[src/rtl/hilo_mul_unit_if.sv]
// hilo_mul_unit_if: request/write/readback bundle for the HI/LO multiply unit.
//   master : issuer side (drives start/op_madd/signed_op/a/b/wr_*; sees busy/done/hi/lo)
//   slave  : the multiply unit itself
interface hilo_mul_unit_if #(
  parameter int unsigned WIDTH = 32
);
  logic             start;
  logic             op_madd;
  logic             signed_op;
  logic [WIDTH-1:0] a;
  logic [WIDTH-1:0] b;
  logic             wr_hi;
  logic             wr_lo;
  logic [WIDTH-1:0] wr_data;
  logic             busy;
  logic             done;
  logic [WIDTH-1:0] hi;
  logic [WIDTH-1:0] lo;

  modport master (
    output start, op_madd, signed_op, a, b, wr_hi, wr_lo, wr_data,
    input  busy, done, hi, lo
  );

  modport slave (
    input  start, op_madd, signed_op, a, b, wr_hi, wr_lo, wr_data,
    output busy, done, hi, lo
  );
endinterface

[src/rtl/hilo_mul_unit.sv]
// hilo_mul_unit: iterative radix-2 multiply / multiply-accumulate owning HI/LO.
// Ports:
//   i_clk : clock, all state on rising edge
//   i_rst : asynchronous active-low reset
//   bus   : hilo_mul_unit_if.slave (start/op_madd/signed_op/a/b, direct HI/LO writes,
//           busy/done status, hi/lo readback)
// A request spends one accept edge, WIDTH shift-add edges, then one writeback edge.
module hilo_mul_unit #(
  parameter int unsigned WIDTH = 32,
  parameter int unsigned CNT_W = 6
) (
  input  logic                i_clk,
  input  logic                i_rst,
  hilo_mul_unit_if.slave      bus
);

  localparam int unsigned PW = 2 * WIDTH;

  localparam logic [1:0] S_IDLE = 2'd0;
  localparam logic [1:0] S_CALC = 2'd1;
  localparam logic [1:0] S_WB   = 2'd2;

  logic [1:0]       r_state;
  logic [CNT_W-1:0] r_cnt;
  logic [PW-1:0]    r_mcand;
  logic [WIDTH-1:0] r_mplier;
  logic [PW-1:0]    r_acc;
  logic             r_neg;
  logic             r_madd;
  logic [WIDTH-1:0] r_hi;
  logic [WIDTH-1:0] r_lo;
  logic             r_busy;
  logic             r_done;

  logic [WIDTH-1:0] w_a_mag;
  logic [WIDTH-1:0] w_b_mag;
  logic [PW-1:0]    w_acc_nxt;
  logic [PW-1:0]    w_prod;
  logic [PW-1:0]    w_sum;
  logic             w_last;

  always_comb begin
    // Most-negative input negates to itself, which read as unsigned is the right magnitude.
    w_a_mag   = (bus.signed_op && bus.a[WIDTH-1]) ? -bus.a : bus.a;
    w_b_mag   = (bus.signed_op && bus.b[WIDTH-1]) ? -bus.b : bus.b;
    w_acc_nxt = r_mplier[0] ? (r_acc + r_mcand) : r_acc;
    w_prod    = r_neg ? -r_acc : r_acc;
    // Carry out of the accumulate is dropped on purpose (modulo 2^PW).
    w_sum     = {r_hi, r_lo} + w_prod;
    w_last    = (r_cnt == CNT_W'(WIDTH - 1));
  end

  always_ff @(posedge i_clk or negedge i_rst) begin
    if (!i_rst) begin
      r_state  <= S_IDLE;
      r_cnt    <= '0;
      r_mcand  <= '0;
      r_mplier <= '0;
      r_acc    <= '0;
      r_neg    <= 1'b0;
      r_madd   <= 1'b0;
      r_hi     <= '0;
      r_lo     <= '0;
      r_busy   <= 1'b0;
      r_done   <= 1'b0;
    end else begin
      r_done <= 1'b0;
      case (r_state)
        S_IDLE: begin
          if (bus.start) begin
            r_mcand  <= {{WIDTH{1'b0}}, w_a_mag};
            r_mplier <= w_b_mag;
            r_neg    <= bus.signed_op & (bus.a[WIDTH-1] ^ bus.b[WIDTH-1]);
            r_madd   <= bus.op_madd;
            r_acc    <= '0;
            r_cnt    <= '0;
            r_busy   <= 1'b1;
            r_state  <= S_CALC;
          end else begin
            // Direct writes only when no request competes for the same edge.
            if (bus.wr_hi) r_hi <= bus.wr_data;
            if (bus.wr_lo) r_lo <= bus.wr_data;
          end
        end
        S_CALC: begin
          r_acc    <= w_acc_nxt;
          r_mcand  <= r_mcand << 1;
          r_mplier <= r_mplier >> 1;
          r_cnt    <= r_cnt + 1'b1;
          if (w_last) r_state <= S_WB;
        end
        S_WB: begin
          if (r_madd) begin
            r_hi <= w_sum[PW-1:WIDTH];
            r_lo <= w_sum[WIDTH-1:0];
          end else begin
            r_hi <= w_prod[PW-1:WIDTH];
            r_lo <= w_prod[WIDTH-1:0];
          end
          r_done  <= 1'b1;
          r_busy  <= 1'b0;
          r_state <= S_IDLE;
        end
        default: begin
          r_busy  <= 1'b0;
          r_state <= S_IDLE;
        end
      endcase
    end
  end

  assign bus.busy = r_busy;
  assign bus.done = r_done;
  assign bus.hi   = r_hi;
  assign bus.lo   = r_lo;

endmodule

[src/flat_wrapper.sv]
// flat-port wrapper written by rule: the top's interface ports become plain ports
module hilo_mul_unit_flat 
#(
  parameter int unsigned WIDTH = 32,
  parameter int unsigned CNT_W = 6
)
  (i_clk, i_rst, bus_start, bus_op_madd, bus_signed_op, bus_a, bus_b, bus_wr_hi, bus_wr_lo, bus_wr_data, bus_busy, bus_done, bus_hi, bus_lo);
  hilo_mul_unit_if #(.WIDTH(WIDTH)) bus_i ();
  input  logic i_clk;
  input  logic i_rst;
  input wire logic [$bits(bus_i.start)-1:0] bus_start;
  input wire logic [$bits(bus_i.op_madd)-1:0] bus_op_madd;
  input wire logic [$bits(bus_i.signed_op)-1:0] bus_signed_op;
  input wire logic [$bits(bus_i.a)-1:0] bus_a;
  input wire logic [$bits(bus_i.b)-1:0] bus_b;
  input wire logic [$bits(bus_i.wr_hi)-1:0] bus_wr_hi;
  input wire logic [$bits(bus_i.wr_lo)-1:0] bus_wr_lo;
  input wire logic [$bits(bus_i.wr_data)-1:0] bus_wr_data;
  output wire logic [$bits(bus_i.busy)-1:0] bus_busy;
  output wire logic [$bits(bus_i.done)-1:0] bus_done;
  output wire logic [$bits(bus_i.hi)-1:0] bus_hi;
  output wire logic [$bits(bus_i.lo)-1:0] bus_lo;
  assign bus_i.start = bus_start;
  assign bus_i.op_madd = bus_op_madd;
  assign bus_i.signed_op = bus_signed_op;
  assign bus_i.a = bus_a;
  assign bus_i.b = bus_b;
  assign bus_i.wr_hi = bus_wr_hi;
  assign bus_i.wr_lo = bus_wr_lo;
  assign bus_i.wr_data = bus_wr_data;
  assign bus_busy = bus_i.busy;
  assign bus_done = bus_i.done;
  assign bus_hi = bus_i.hi;
  assign bus_lo = bus_i.lo;
  hilo_mul_unit #(.WIDTH(WIDTH), .CNT_W(CNT_W)) u_core (.i_clk(i_clk), .i_rst(i_rst), .bus(bus_i));
endmodule
[config.mk]
export PLATFORM = asap7
export DESIGN_NAME = hilo_mul_unit_flat
export DESIGN_NICKNAME = d
export VERILOG_FILES = /design/src/rtl/hilo_mul_unit_if.sv /design/src/rtl/hilo_mul_unit.sv /design/src/flat_wrapper.sv
export SDC_FILE = /design/constraint.sdc
export NUM_CORES = 1
export LEC_CHECK = 0
export BUFFER_PORTS_ARGS = -buffer_cell BUFx2_ASAP7_75t_R
export CAP_MARGIN = 20
export CORE_AREA = 1 1 37.4 30.4
export CORNER = BC
export CTS_CLUSTER_DIAMETER = 25
export DETAILED_ROUTE_END_ITERATION = 6
export DIE_AREA = 0 0 38.4 31.4
export HOLD_SLACK_MARGIN = 12.0
export MAX_ROUTING_LAYER = M5
export PLACE_DENSITY = 0.6
export RECOVER_POWER = 100
export SYNTH_ARGS = -nofsm -noshare
export SYNTH_HDL_FRONTEND = slang
export SYNTH_SLANG_ARGS = --single-unit
[constraint.sdc]
# times in ps, capacitances in fF
create_clock -name i_clk -period 850 [get_ports i_clk]
set_input_delay 42.5 -clock i_clk [delete_from_list [all_inputs] [get_ports i_clk]]
set_output_delay 42.5 -clock i_clk [all_outputs]
set_load 5 [all_outputs]
# Yosys cells after proc, flatten, opt, wreduce, memory -nomap -nowiden
# Cells that the tools add are included.
[classes] addsub=6 n_eq_ne=9 mux=26 bitwise_logic=3 reduce_logical=12
[ops] operator="32-bit 2-to-1 mux" count=9
[ops] operator="64-bit 2-to-1 mux" count=4
[ops] operator="64-bit one-hot mux with 2 select lines" count=2
[ops] operator="32-bit one-hot mux with 2 select lines" count=3
[ops] operator="64-bit adder" count=2
[ops] operator="32-bit negator" count=2
[ops] operator="64-bit negator" count=1
[ops] operator="6-bit one-hot mux with 2 select lines" count=1
[ops] operator="3-bit AND reduction" count=3
[ops] operator="2-bit != test, second input constant" count=4
[ops] operator="2-bit AND reduction" count=4
[ops] operator="6-bit by 1-bit adder with 6-bit output, second input constant" count=1
[ops] operator="6-bit by 5-bit equality test with 1-bit output, second input constant" count=1
[ops] operator="6-bit 2-to-1 mux" count=1
[ops] operator="2-bit 2-to-1 mux" count=2
[ops] operator="2-bit by 1-bit != test with 1-bit output, second input constant" count=2
[ops] operator="2-bit one-hot mux with 2 select lines" count=1
[ops] operator="2-bit nonzero test" count=2
[ops] operator="2-bit by 1-bit equality test with 1-bit output, second input constant" count=1
[ops] operator="2-bit equality test, second input constant" count=1
[ops] operator="1-bit logical AND" count=2
[ops] operator="2-bit zero test" count=1
[ops] operator="1-bit 2-to-1 mux" count=2
[ops] operator="1-bit one-hot mux with 2 select lines" count=1
[ops] operator="other kinds (3)" count=3
[word_totals] register_bits=236 in_bits=103 out_inout_bits=66 elab_cells=67

# Depth between registers and ports, before layout
# Gate-level depths: netlist of run 1.
[depth] word_depth=5 ltp_mapped=19 mapped_depth_nobuf=17

# Least setup slack after synthesis of run 1
# Ideal clock, no wire load.
[synth_timing] path_kind="register -> register" start="register u_core.r_acc[13]" end="register u_core.r_hi[22] (netlist: u_core.bus.hi[22])" setup_time_ps=15.0 arrival_ps=421.7 required_time_ps=835.0 path_slack_ps=413.4 stages_incl_launch_ff=17 path_buffers=2 synth_period_minus_slack_ps=436.6 path_cell_list="DFFASRHQNx1 BUFx3 AND4x1 AND5x2 BUFx4f AO31x2 XNOR2x2 XNOR2x2 AND4x1 AND2x2 OA211x2 OR4x1 AO21x1 XNOR2x2 AND2x2 XNOR2x2 AO221x1"
[synth_via] elab_chain_cells=5
[synth_lines] item="start, declared" line_no="hilo_mul_unit.sv:27" rtl="logic [PW-1:0] r_acc;"
[synth_lines] item="start signal, assigned" line_no="hilo_mul_unit.sv:86" rtl="r_acc <= w_acc_nxt;"
[synth_lines] item="64-bit negator" line_no="hilo_mul_unit.sv:47" rtl="w_prod = r_neg ? -r_acc : r_acc;"
[synth_lines] item="64-bit 2-to-1 mux *" line_no="hilo_mul_unit.sv:47"
[synth_lines] item="64-bit adder" line_no="hilo_mul_unit.sv:49" rtl="w_sum = {r_hi, r_lo} + w_prod;"
[synth_lines] item="32-bit 2-to-1 mux *" line_no="hilo_mul_unit.sv:93" rtl="if (r_madd) begin"
[synth_lines] item="32-bit one-hot mux with 2 select lines *" line_no="hilo_mul_unit.sv:68" rtl="case (r_state)"
[synth_lines] item="end signal, assigned" line_no="hilo_mul_unit.sv:81" rtl="if (bus.wr_hi) r_hi <= bus.wr_data;"
[synth_lines] item="end signal, assigned" line_no="hilo_mul_unit.sv:94" rtl="r_hi <= w_sum[PW-1:WIDTH];"
[synth_lines] item="end signal, assigned" line_no="hilo_mul_unit.sv:97" rtl="r_hi <= w_prod[PW-1:WIDTH];"
[synth_lines] item="end, declared" line_no="hilo_mul_unit.sv:30" rtl="logic [WIDTH-1:0] r_hi;"
# Every way passes the cells marked *; elsewhere a longest branch is shown, timed or not.
# A chain may end at the register's enable or synchronous reset.

# Worst setup path after layout of run 1
[layout_timing] start="register u_core.r_acc[0]" end="register u_core.r_hi[25] (netlist: u_core.bus.hi[25])"
# The elaborated chain is that of the path after synthesis.

==> flow_summary.yaml, run 1 <==
outcome:
  status: "complete, but fails checks"
  violations: "capacitance limit, slew limit"
sta:
  fin_setup_tns_ps: 0
  rsz0062_at_grt: "false"
  fin_skew_ps: 7.99
  fmax_mhz: 1520
  slew_headroom_pct: -38.0
  setup_ws_ps: 193
  worst_slew_pin_slew_ps: 442
  min_period_ps: 657
  finalMaxSlewViolations: 171
  period_share_pct: 77.2
  finalSetupViolations: 0
  hold_viol_final: 0
finish:
  fill_cells: 5375
  area_delta_synth_final_pct: 6.21
  nets: 3729
  diodes: 0
  layout_common_cells: "298 x BUFx2, 266 x XNOR2x2, 262 x AO21x1"
  fin_util_pct: 42.2
  final_cell_area_um2: 447
  layout_commonest_cell: "BUFx2"
  final_cells: 3905
  layout-drive-gt1-share_pct: 41.7
yosys:
  synthXorXnorAreaFrac_pct: 14.3
  synthArstFlopShare_pct: 100
  synth_ff_type: "DFFASRHQNx1"
  syn_avg_cell_area_um2: 0.126
  synth-seq-cells: 236
  postSynthCellCount: 3340
  yosys.area_share.simple_pct: 25.6
  synth-compound-area-share_pct: 27.9
  synthAdderAreaFrac_pct: 4.12
  syn_area_um2: 421
  synth_comb_area_leader: "compound AO/OA/AOI/OAI gates"
  ys_seq_area_share_pct: 21.3
  synth.distinct_cells: 49
  yosys_warnings: 1
placed_design:
  place_ws_ps: 236
  dp_cells: 3758
  place_area_um2: 432
  io_buffers: 168
  hpwl_mm: 8.92
  gp_congestion: 0.680
power:
  clkPwrFrac_pct: 12.8
  p_leak_nw: 276
  p_comb_share_pct: 65.7
  p_int_mw: 1.51
  sw_frac_of_total_pct: 44.6
  peakVddDrop_mv: 2.42
  p_per_area_mw_per_mm2: 6110
  switchingPower_mw: 1.22
  pwr-share-seq_pct: 21.5
cts:
  cts_buffer_depth: 3
  postCtsSetupRepairBufs: 0
  cts-root-buf: "BUFx8"
  cts_max_level: 1
  clk_latency_ps: 72
  cts_num_sinks: 236
  clk_pin_slew_worst_paths_ps: 18
  cts_buffers: 16
  cts_tree: "built"
route:
  drc_errors: 0
  first_pass_iters: 4
  vias: 33604
  drtAntennaViolNets: 0
  drt_iter0_drc: 930
  wl_per_cell_um: 2.96
  wl_mm: 11.6
  vias_per_cell: 8.61
global_route:
  grt_pass1_wl_mm: 16.9
  grt_remaining_overflow: 0
  groute.usage.overall_pct: 14.3
  grt_pass1_vias: 27867
  grt_start_max_net_pins: 120
min_path:
  hp-class: "in -> reg"
  whs_path_depth: 5
setup_path:
  crit_arrival_ps: 708
  crit_type: "reg -> reg"
  cp-start-kind: "register"
  reg2reg_depth: 15
  endpoint_kind: "register"
  critPathRequiredTime_ps: 902
  path_max_fanout: 37
die:
  io_pins: 169
  die_area_mm2: 0.00121
  die_y_um: 31.4
  die_w_um: 38.4
  core_mm2: 0.00106
  initial_utilization_pct: 39.7
  rows: 108
run:
  max_cap_violations: 4
[cell usage after synthesis, types with 39 or more instances]
cell type / instances / area [um^2]
XNOR2x2: 266 / 42.7
AO21x1: 262 / 22.9
BUFx2: 242 / 17.6
DFFASRHQNx1: 236 / 89.5
AND2x2: 233 / 20.4
NAND2x1: 202 / 17.7
OA21x2: 191 / 19.5
INVx1: 189 / 8.27
OAI21x1: 178 / 20.8
AND3x1: 145 / 12.7
OR3x1: 130 / 11.4
MAJx2: 129 / 16.9
AND4x1: 126 / 12.9
OR2x2: 113 / 9.89
XOR2x2: 105 / 16.8
AO221x1: 77 / 11.2
NOR2x1: 72 / 6.30
OA211x2: 69 / 8.05
AOI21x1: 39 / 4.55
[registers in the layout, indices dropped and copies added, names as in the netlist, 2 cells and up]
signal           cells
u_core.r_acc        64
u_core.bus.hi       32
u_core.bus.lo       32
u_core.r_mcand      64
u_core.r_state       2
u_core.r_mplier     32
u_core.r_cnt         6
[kinds of logic after synthesis]
logic type / count (synthesis)
buffers and inverters: 461
adders and majority gates: 131
other: 1
xor gates and xnor gates: 374
and+or+nand+nor: 1149
DFF: 236
AOI/OAI and AO/OA: 988
[per-layer routing]
layer  GRT usage, %  wire (um)  vias to the layer above
M3             19.0       4900                     2181
M2             31.5       5280                    19090
M7                -          0                        -
M1                -          -                    12211
M5            0.779        127                        0
M4             2.98       1250                      122
M6                -          0                        0
[area by class of cell]
type | instances | area [um^2] | area share, %
inverter | 189 | 8.28 | 1.85
multi-input combinational | 2642 | 302 | 67.7
sequential | 236 | 89.5 | 20.0
clock buffer | 20 | 5.09 | 1.14
tap | 271 | 7.90 | 1.77
tie | 236 | 10.3 | 2.31
timing repair buffer | 303 | 22.3 | 4.98
clock inverter | 8 | 1.20 | 0.268
[critical path: stages (launching register included)]
cell         delay (ps)
DFFASRHQNx1          73
AND5x1              131
AND3x1               79
BUFx2                46
OR3x1                25
AND3x1               30
XNOR2x2              38
OR4x1                31
NAND2x1              16
AND3x1               20
AO21x1               28
AO31x2               25
AO21x1               16
XNOR2x2              25
AO32x1               23
AOI21x1              10
[metrics by stage]
step	power [mW]	hold WS (ps)
3_5_place_dp	2.34	37.7
5_1_grt	2.81	14.4
6_report	2.73	15.9
3_3_place_gp	2.34	37.5
4_1_cts	2.70	12.0
2_1_floorplan	2.16	25.6
[what timing repair did]
item | in CTS | in global routing
endpoints found under the setup margin | 0 | 0
gates resized for setup | 0 | 0
hold buffers | 119 | 0
endpoints found under the hold margin | 176 | 0
[worst paths after layout]
| kind | start | to | slack (ps) |
|---|---|---|---|
| max | u_core.r_acc[0]$_DFFE_PN0P_ | u_core.bus.hi[25]$_DFFE_PN0P_ | 193 |
| min | bus_wr_data[0] | u_core.bus.hi[0]$_DFFE_PN0P_ | 16 |
| max reg2reg | u_core.r_acc[0]$_DFFE_PN0P_ | u_core.bus.hi[25]$_DFFE_PN0P_ | 193 |
| min reg2reg | u_core.r_mplier[30]$_DFFE_PN0P_ | u_core.r_mplier[30]$_DFFE_PN0P_ | 38 |
| max in group asynchronous | i_rst | u_core.r_mplier[2]$_DFFE_PN0P_ | 632 |
| min in group asynchronous | i_rst | u_core.r_acc[5]$_DFFE_PN0P_ | 47 |
[power by group through the flow]
stage	combinational, mW	sequential, mW	clock (mW)
finish	1.79	0.586	0.349
global route	1.85	0.593	0.368
CTS	1.77	0.582	0.354
detailed placement	1.75	0.589	0
global placement	1.75	0.589	0
floorplan	1.70	0.460	0
No activity file was read; power rests on OpenSTA's default activity.
==> inputs of run 2 (changes only) <==
Settings changed: PLACE_DENSITY 0.6 to 0.62.
Clock period 850 ps to 576 ps, I/O delays scaled along.
==> run 2 against run 1 <==
The run still ends with capacitance limit, slew limit unresolved. Clock power up 60%. Fmax is 24% higher. Final area up 2.9%. Highest routed layer unchanged. Largest cell class unchanged.
==> flow_summary.yaml, run 2 (synthesis results as in run 1) <==
power:
  p_int_mw: 2.29
  p_comb_share_pct: 66.8
  sw_frac_of_total_pct: 44.2
  clkPwrFrac_pct: 13.6
  switchingPower_mw: 1.81
  p_leak_nw: 287
  p_total_mw: 4.10
  p_per_area_mw_per_mm2: 8930
  peakVddDrop_mv: 4.22
  pwr-share-seq_pct: 19.6
route:
  drtAntennaViolNets: 0
  vias: 34235
  drc_errors: 0
  drt_iter0_drc: 785
  first_pass_iters: 4
  vias_per_cell: 8.44
  wl_mm: 11.6
  wl_per_cell_um: 2.87
finish:
  layout_commonest_cell: "BUFx2"
  diodes: 0
  nets: 3881
  fin_util_pct: 43.4
  top_regs: "u_core.r_acc (64), u_core.r_mcand (64)"
  final_cell_area_um2: 460
  area_delta_synth_final_pct: 9.30
  layout_common_cells: "417 x BUFx2, 266 x XNOR2x2, 262 x AO21x1"
  layout-drive-gt1-share_pct: 44.1
setup_path:
  endpoint_kind: "register"
  reg2reg_depth: 16
  cp-start-kind: "register"
  reg2reg_from: "u_core.r_neg$_DFFE_PN0P_"
  critPathRequiredTime_ps: 629
  path_max_fanout: 56
  rr_endpoint: "u_core.bus.hi[22]$_DFFE_PN0P_"
  rrSetupSlack_ps: 48
  crit_type: "reg -> reg"
  crit_arrival_ps: 581
cts:
  cts-root-buf: "BUFx8"
  clk_latency_ps: 72
  cts_resized: 0
  cts_buffers: 17
  cts_num_sinks: 236
  cts_buffer_depth: 3
  cts_max_level: 1
  cts_tree: "built"
  clk_pin_slew_worst_paths_ps: 13
die:
  die_y_um: 31.4
  rows: 108
  initial_utilization_pct: 39.7
  io_pins: 169
  die_w_um: 38.4
  core_mm2: 0.00106
  die_area_mm2: 0.00121
placed_design:
  place_area_um2: 436
  gp_congestion: 0.682
  io_buffers: 168
  hpwl_mm: 9.02
min_path:
  hp-class: "in -> reg"
  whs_path_depth: 5
  holdPathEnd: "u_core.bus.lo[5]$_DFFE_PN0P_"
  hp-start: "bus_wr_data[5]"
sta:
  fin_setup_tns_ps: 0
  fin_skew_ps: 6.94
  period_share_pct: 91.7
  hold_ws_ps: 16.1
  fmax_mhz: 1890
  slew_headroom_pct: -41.0
  hold_viol_final: 0
  rsz0062_at_grt: "false"
  finalSetupViolations: 0
  worst_slew_pin_slew_ps: 451
  min_period_ps: 528
  finalMaxSlewViolations: 182
global_route:
  grt_remaining_overflow: 0
  grt_start_max_net_pins: 99
  grt_pass1_vias: 28854
  groute.usage.overall_pct: 14.5
  grt_pass1_wl_mm: 17.2
outcome:
  status: "complete, but fails checks"
  violations: "capacitance limit, slew limit"
run:
  max_cap_violations: 3
[run 2: changes by cell type in the layout (fill, tap and decap cells not counted), moves of 2 or more]
cell / change
BUFx6f: +6
INVx4: -4
CKINVDCx6p67: +2
BUFx12: +2
BUFx2: +119
BUFx3: +25
INVx5: +2
[run 2: repair_timing]
| item | CTS | global route |
|---|---|---|
| setup buffers | 0 | 0 |
| hold endpoints to repair | 164 | 6 |
| hold buffers | 233 | 1 |
[run 2: worst max path at each step]
| stage | startpoint | end | slack [ps] |
|---|---|---|---|
| 2_1_floorplan | u_core.r_acc[13]$_DFFE_PN0P_ | u_core.bus.hi[22]$_DFFE_PN0P_ | 139 |
| 3_3_place_gp | u_core.r_acc[16]$_DFFE_PN0P_ | u_core.bus.hi[22]$_DFFE_PN0P_ | 78 |
| 3_5_place_dp | u_core.r_acc[16]$_DFFE_PN0P_ | u_core.bus.hi[22]$_DFFE_PN0P_ | 74 |
| 4_1_cts | u_core.r_acc[16]$_DFFE_PN0P_ | u_core.bus.hi[22]$_DFFE_PN0P_ | 71 |
| 5_1_grt | u_core.r_neg$_DFFE_PN0P_ | u_core.bus.hi[22]$_DFFE_PN0P_ | 35 |
| 6_report | u_core.r_neg$_DFFE_PN0P_ | u_core.bus.hi[22]$_DFFE_PN0P_ | 48 |
[run 2: final cells by class]
cell class              count  area [um^2]
repair buffers            454         34.3
inverters                 189         8.27
multi-input cells        2642          303
flip-flops and latches    236         89.5
tie cells                 236         10.3
clock inverters             7         1.20
fillers                  5333          600
well taps                 271         7.90
clock buffers              23         5.88
[run 2: routing by layer]
layer  vias to the layer above  routed length [um]  track usage (%)
M6                           0                   0                -
M2                       19316                5120             30.9
M3                        2273                4920             19.4
M4                         127                1420             3.42
M7                           -                   0                -
M1                       12519                   -                -
M5                           0                 167            0.991
[run 2: power groups by stage]
stage | registers [mW] | logic [mW] | clock network (mW)
after floorplan | 0.679 | 2.51 | 0
after global placement | 0.810 | 2.66 | 0
after detailed placement | 0.811 | 2.67 | 0
after CTS | 0.801 | 2.71 | 0.568
after global routing | 0.814 | 2.83 | 0.588
final | 0.805 | 2.74 | 0.558
[run 2: metrics by stage]
step,setup WS (ps),std cells
3_5_place_dp,74.1,3792
4_1_cts,70.6,4055
5_1_grt,35.1,4058
6_report,48.0,4058
2_1_floorplan,139,3575
3_3_place_gp,78.1,3791
[run 2: critical path, stage by stage, from the launching register on]
cell and delay, ps:
DFFASRHQNx1 44, BUFx2 70, OR3x1 48, AND2x2 20, FAx1 27, MAJx2 28, MAJx2 20, AOI221x1 15
OA21x2 25, OA21x2 24, OA211x2 24, OR4x1 35, AO21x1 26, XNOR2x2 23, AND2x2 15, XNOR2x2 20
AO221x1 17
==> inputs of run 3 (changes only) <==
Settings changed: CORE_AREA 1 1 37.4 30.4 to 2 2 38.4 31.4, DIE_AREA 0 0 38.4 31.4 to 0 0 40.4 33.4, MAX_ROUTING_LAYER M5 to unset.
==> run 3 against run 2 <==
The run still ends with capacitance limit, slew limit unresolved. Fmax down 1.4%. First-iteration DRC count is 16% higher. Via count grew 0.51%. Sequential power barely moved. Critical endpoint unchanged. Largest power group unchanged.
==> flow_summary.yaml, run 3 (synthesis results as in run 1) <==
outcome:
  status: "complete, but fails checks"
  violations: "capacitance limit, slew limit"
route:
  vias_per_cell: 8.48
  wl_mm: 11.9
  first_pass_iters: 5
  drt_iter0_drc: 908
  vias: 34411
  drtAntennaViolNets: 0
  wl_per_cell_um: 2.93
  drc_errors: 0
sta:
  fin_setup_tns_ps: 0
  worst_slew_pin_slew_ps: 413
  rsz0062_at_grt: "false"
  fmax_mhz: 1870
  min_period_ps: 535
  slew_headroom_pct: -28.9
  period_share_pct: 93.0
  hold_viol_final: 0
  finalSetupViolations: 0
  finalMaxSlewViolations: 268
  fin_skew_ps: 7.32
finish:
  diodes: 0
  layout-drive-gt1-share_pct: 44.1
  layout_commonest_cell: "BUFx2"
  fill_cells: 5525
  layout_common_cells: "421 x BUFx2, 266 x XNOR2x2, 262 x AO21x1"
  top_regs: "u_core.r_acc (64), u_core.r_mcand (64)"
  nets: 3888
  multiInputGateArea_um2: 303
  final-seq-area_um2: 89.5
  area_delta_synth_final_pct: 9.16
setup_path:
  reg2reg_depth: 15
  critPathRequiredTime_ps: 630
  rr_endpoint: "u_core.bus.hi[22]$_DFFE_PN0P_"
  endpoint_kind: "register"
  reg2reg_from: "u_core.r_acc[3]$_DFFE_PN0P_"
  rrSetupSlack_ps: 41
  path_max_fanout: 27
  cp-start-kind: "register"
  crit_arrival_ps: 589
  crit_type: "reg -> reg"
power:
  p_total_mw: 4.05
  sw_frac_of_total_pct: 44.8
  peakVddDrop_mv: 3.18
  p_per_area_mw_per_mm2: 8810
  p_int_mw: 2.23
  clkPwrFrac_pct: 12.5
  pwr-share-seq_pct: 19.8
  p_comb_share_pct: 67.7
  p_leak_nw: 285
  switchingPower_mw: 1.81
min_path:
  hp-class: "in -> reg"
  hp-start: "bus_b[11]"
  holdPathEnd: "u_core.r_mplier[11]$_DFFE_PN0P_"
  whs_path_depth: 6
global_route:
  grt.m4_usage_pct: 2.78
  grt_busiest_layer: "M2"
  grt_start_max_net_pins: 92
  grt_remaining_overflow: 0
  groute.usage.overall_pct: 10.1
  grt_use_m2_pct: 26.5
  grt_pass1_wl_mm: 17.3
  use_m3_pct: 18.6
  grt_pass1_vias: 28800
placed_design:
  gp_congestion: 0.602
  io_buffers: 168
  hpwl_mm: 9.18
cts:
  clk_latency_ps: 72
  cts_num_sinks: 236
  clk_pin_slew_worst_paths_ps: 18
  cts_tree: "built"
  cts_max_level: 1
  cts_buffer_depth: 3
  cts_buffers: 16
  cts-root-buf: "BUFx8"
die:
  rows: 108
  initial_utilization_pct: 39.7
  die_y_um: 33.4
  core_mm2: 0.00106
  die_area_mm2: 0.00135
  die_w_um: 40.4
  io_pins: 169
run:
  max_cap_violations: 2
==> run 3: area by class of cell <==
cell class                      instances  area share (%)
Tie cell                              236            2.25
Clock buffer                           16            1.02
Tap cell                              271            1.72
Inverter                              189            1.80
Sequential cell                       236            19.5
Multi-Input combinational cell       2642            65.9
Clock inverter                          8           0.321
Timing Repair Buffer                  462            7.52
==> run 3: power groups by stage <==
stage / registers, mW / clock network [mW] / logic, mW
after global placement: 0.806 / 0 / 2.66
final: 0.802 / 0.505 / 2.74
after CTS: 0.797 / 0.511 / 2.71
after detailed placement: 0.807 / 0 / 2.67
after global routing: 0.810 / 0.529 / 2.83
after floorplan: 0.679 / 0 / 2.51
==> run 3: what timing repair did <==
item,in CTS,in global routing
hold endpoints to repair,226,0
hold buffers,236,0
setup buffers,0,0
==> run 3: worst max-delay path, stage by stage (launching register included) <==
cell         delay [ps]
DFFASRHQNx1          67
AND5x2               49
BUFx2                52
AND4x1               57
AO31x2               23
XNOR2x2              32
XNOR2x2              32
OA31x2               27
OA21x2               20
NOR3x1               12
OR4x1                34
AO21x1               26
XNOR2x2              23
AND2x2               14
XNOR2x2              20
AO221x1              17
==> run 3: metal layers <==
layer  wire, um  vias to the layer above  share of wire, %
M7            0                        -                 0
M6            1                        0            0.0084
M5          277                        2               2.3
M4         1270                      184                11
M3         5220                     2175                44
M2         5110                    19524                43
M1            -                    12526                 -
==> run 3: through the flow <==
| stage | hold WS, ps | instances | setup slack, ps | cell area, um^2 | utilization [%] |
|---|---|---|---|---|---|
| after floorplan | 11.9 | 3575 | 139 | 431 | - |
| after global placement | 37.4 | 3800 | 70.1 | 437 | 41.2 |
| after detailed placement | 36.4 | 3800 | 67.6 | 437 | 41.2 |
| after CTS | 12.1 | 4060 | 61.7 | 460 | 43.4 |
| after global routing | 14.8 | 4060 | 26.4 | 459 | 43.3 |
| final | 17.5 | 4060 | 40.6 | 459 | 43.3 |
==> run 3: worst max path at each step <==
stage / startpoint / slack, ps / endpoint / cells past startpoint
detailed placement: u_core.r_acc[3]$_DFFE_PN0P_ / 68 / u_core.bus.hi[22]$_DFFE_PN0P_ / 15
finish: u_core.r_acc[3]$_DFFE_PN0P_ / 41 / u_core.bus.hi[22]$_DFFE_PN0P_ / 15
global route: u_core.r_acc[3]$_DFFE_PN0P_ / 26 / u_core.bus.hi[31]$_DFFE_PN0P_ / 15
global placement: u_core.r_acc[3]$_DFFE_PN0P_ / 70 / u_core.bus.hi[22]$_DFFE_PN0P_ / 15
floorplan: u_core.r_acc[13]$_DFFE_PN0P_ / 139 / u_core.bus.hi[22]$_DFFE_PN0P_ / 16
CTS: u_core.r_acc[3]$_DFFE_PN0P_ / 62 / u_core.bus.hi[22]$_DFFE_PN0P_ / 15
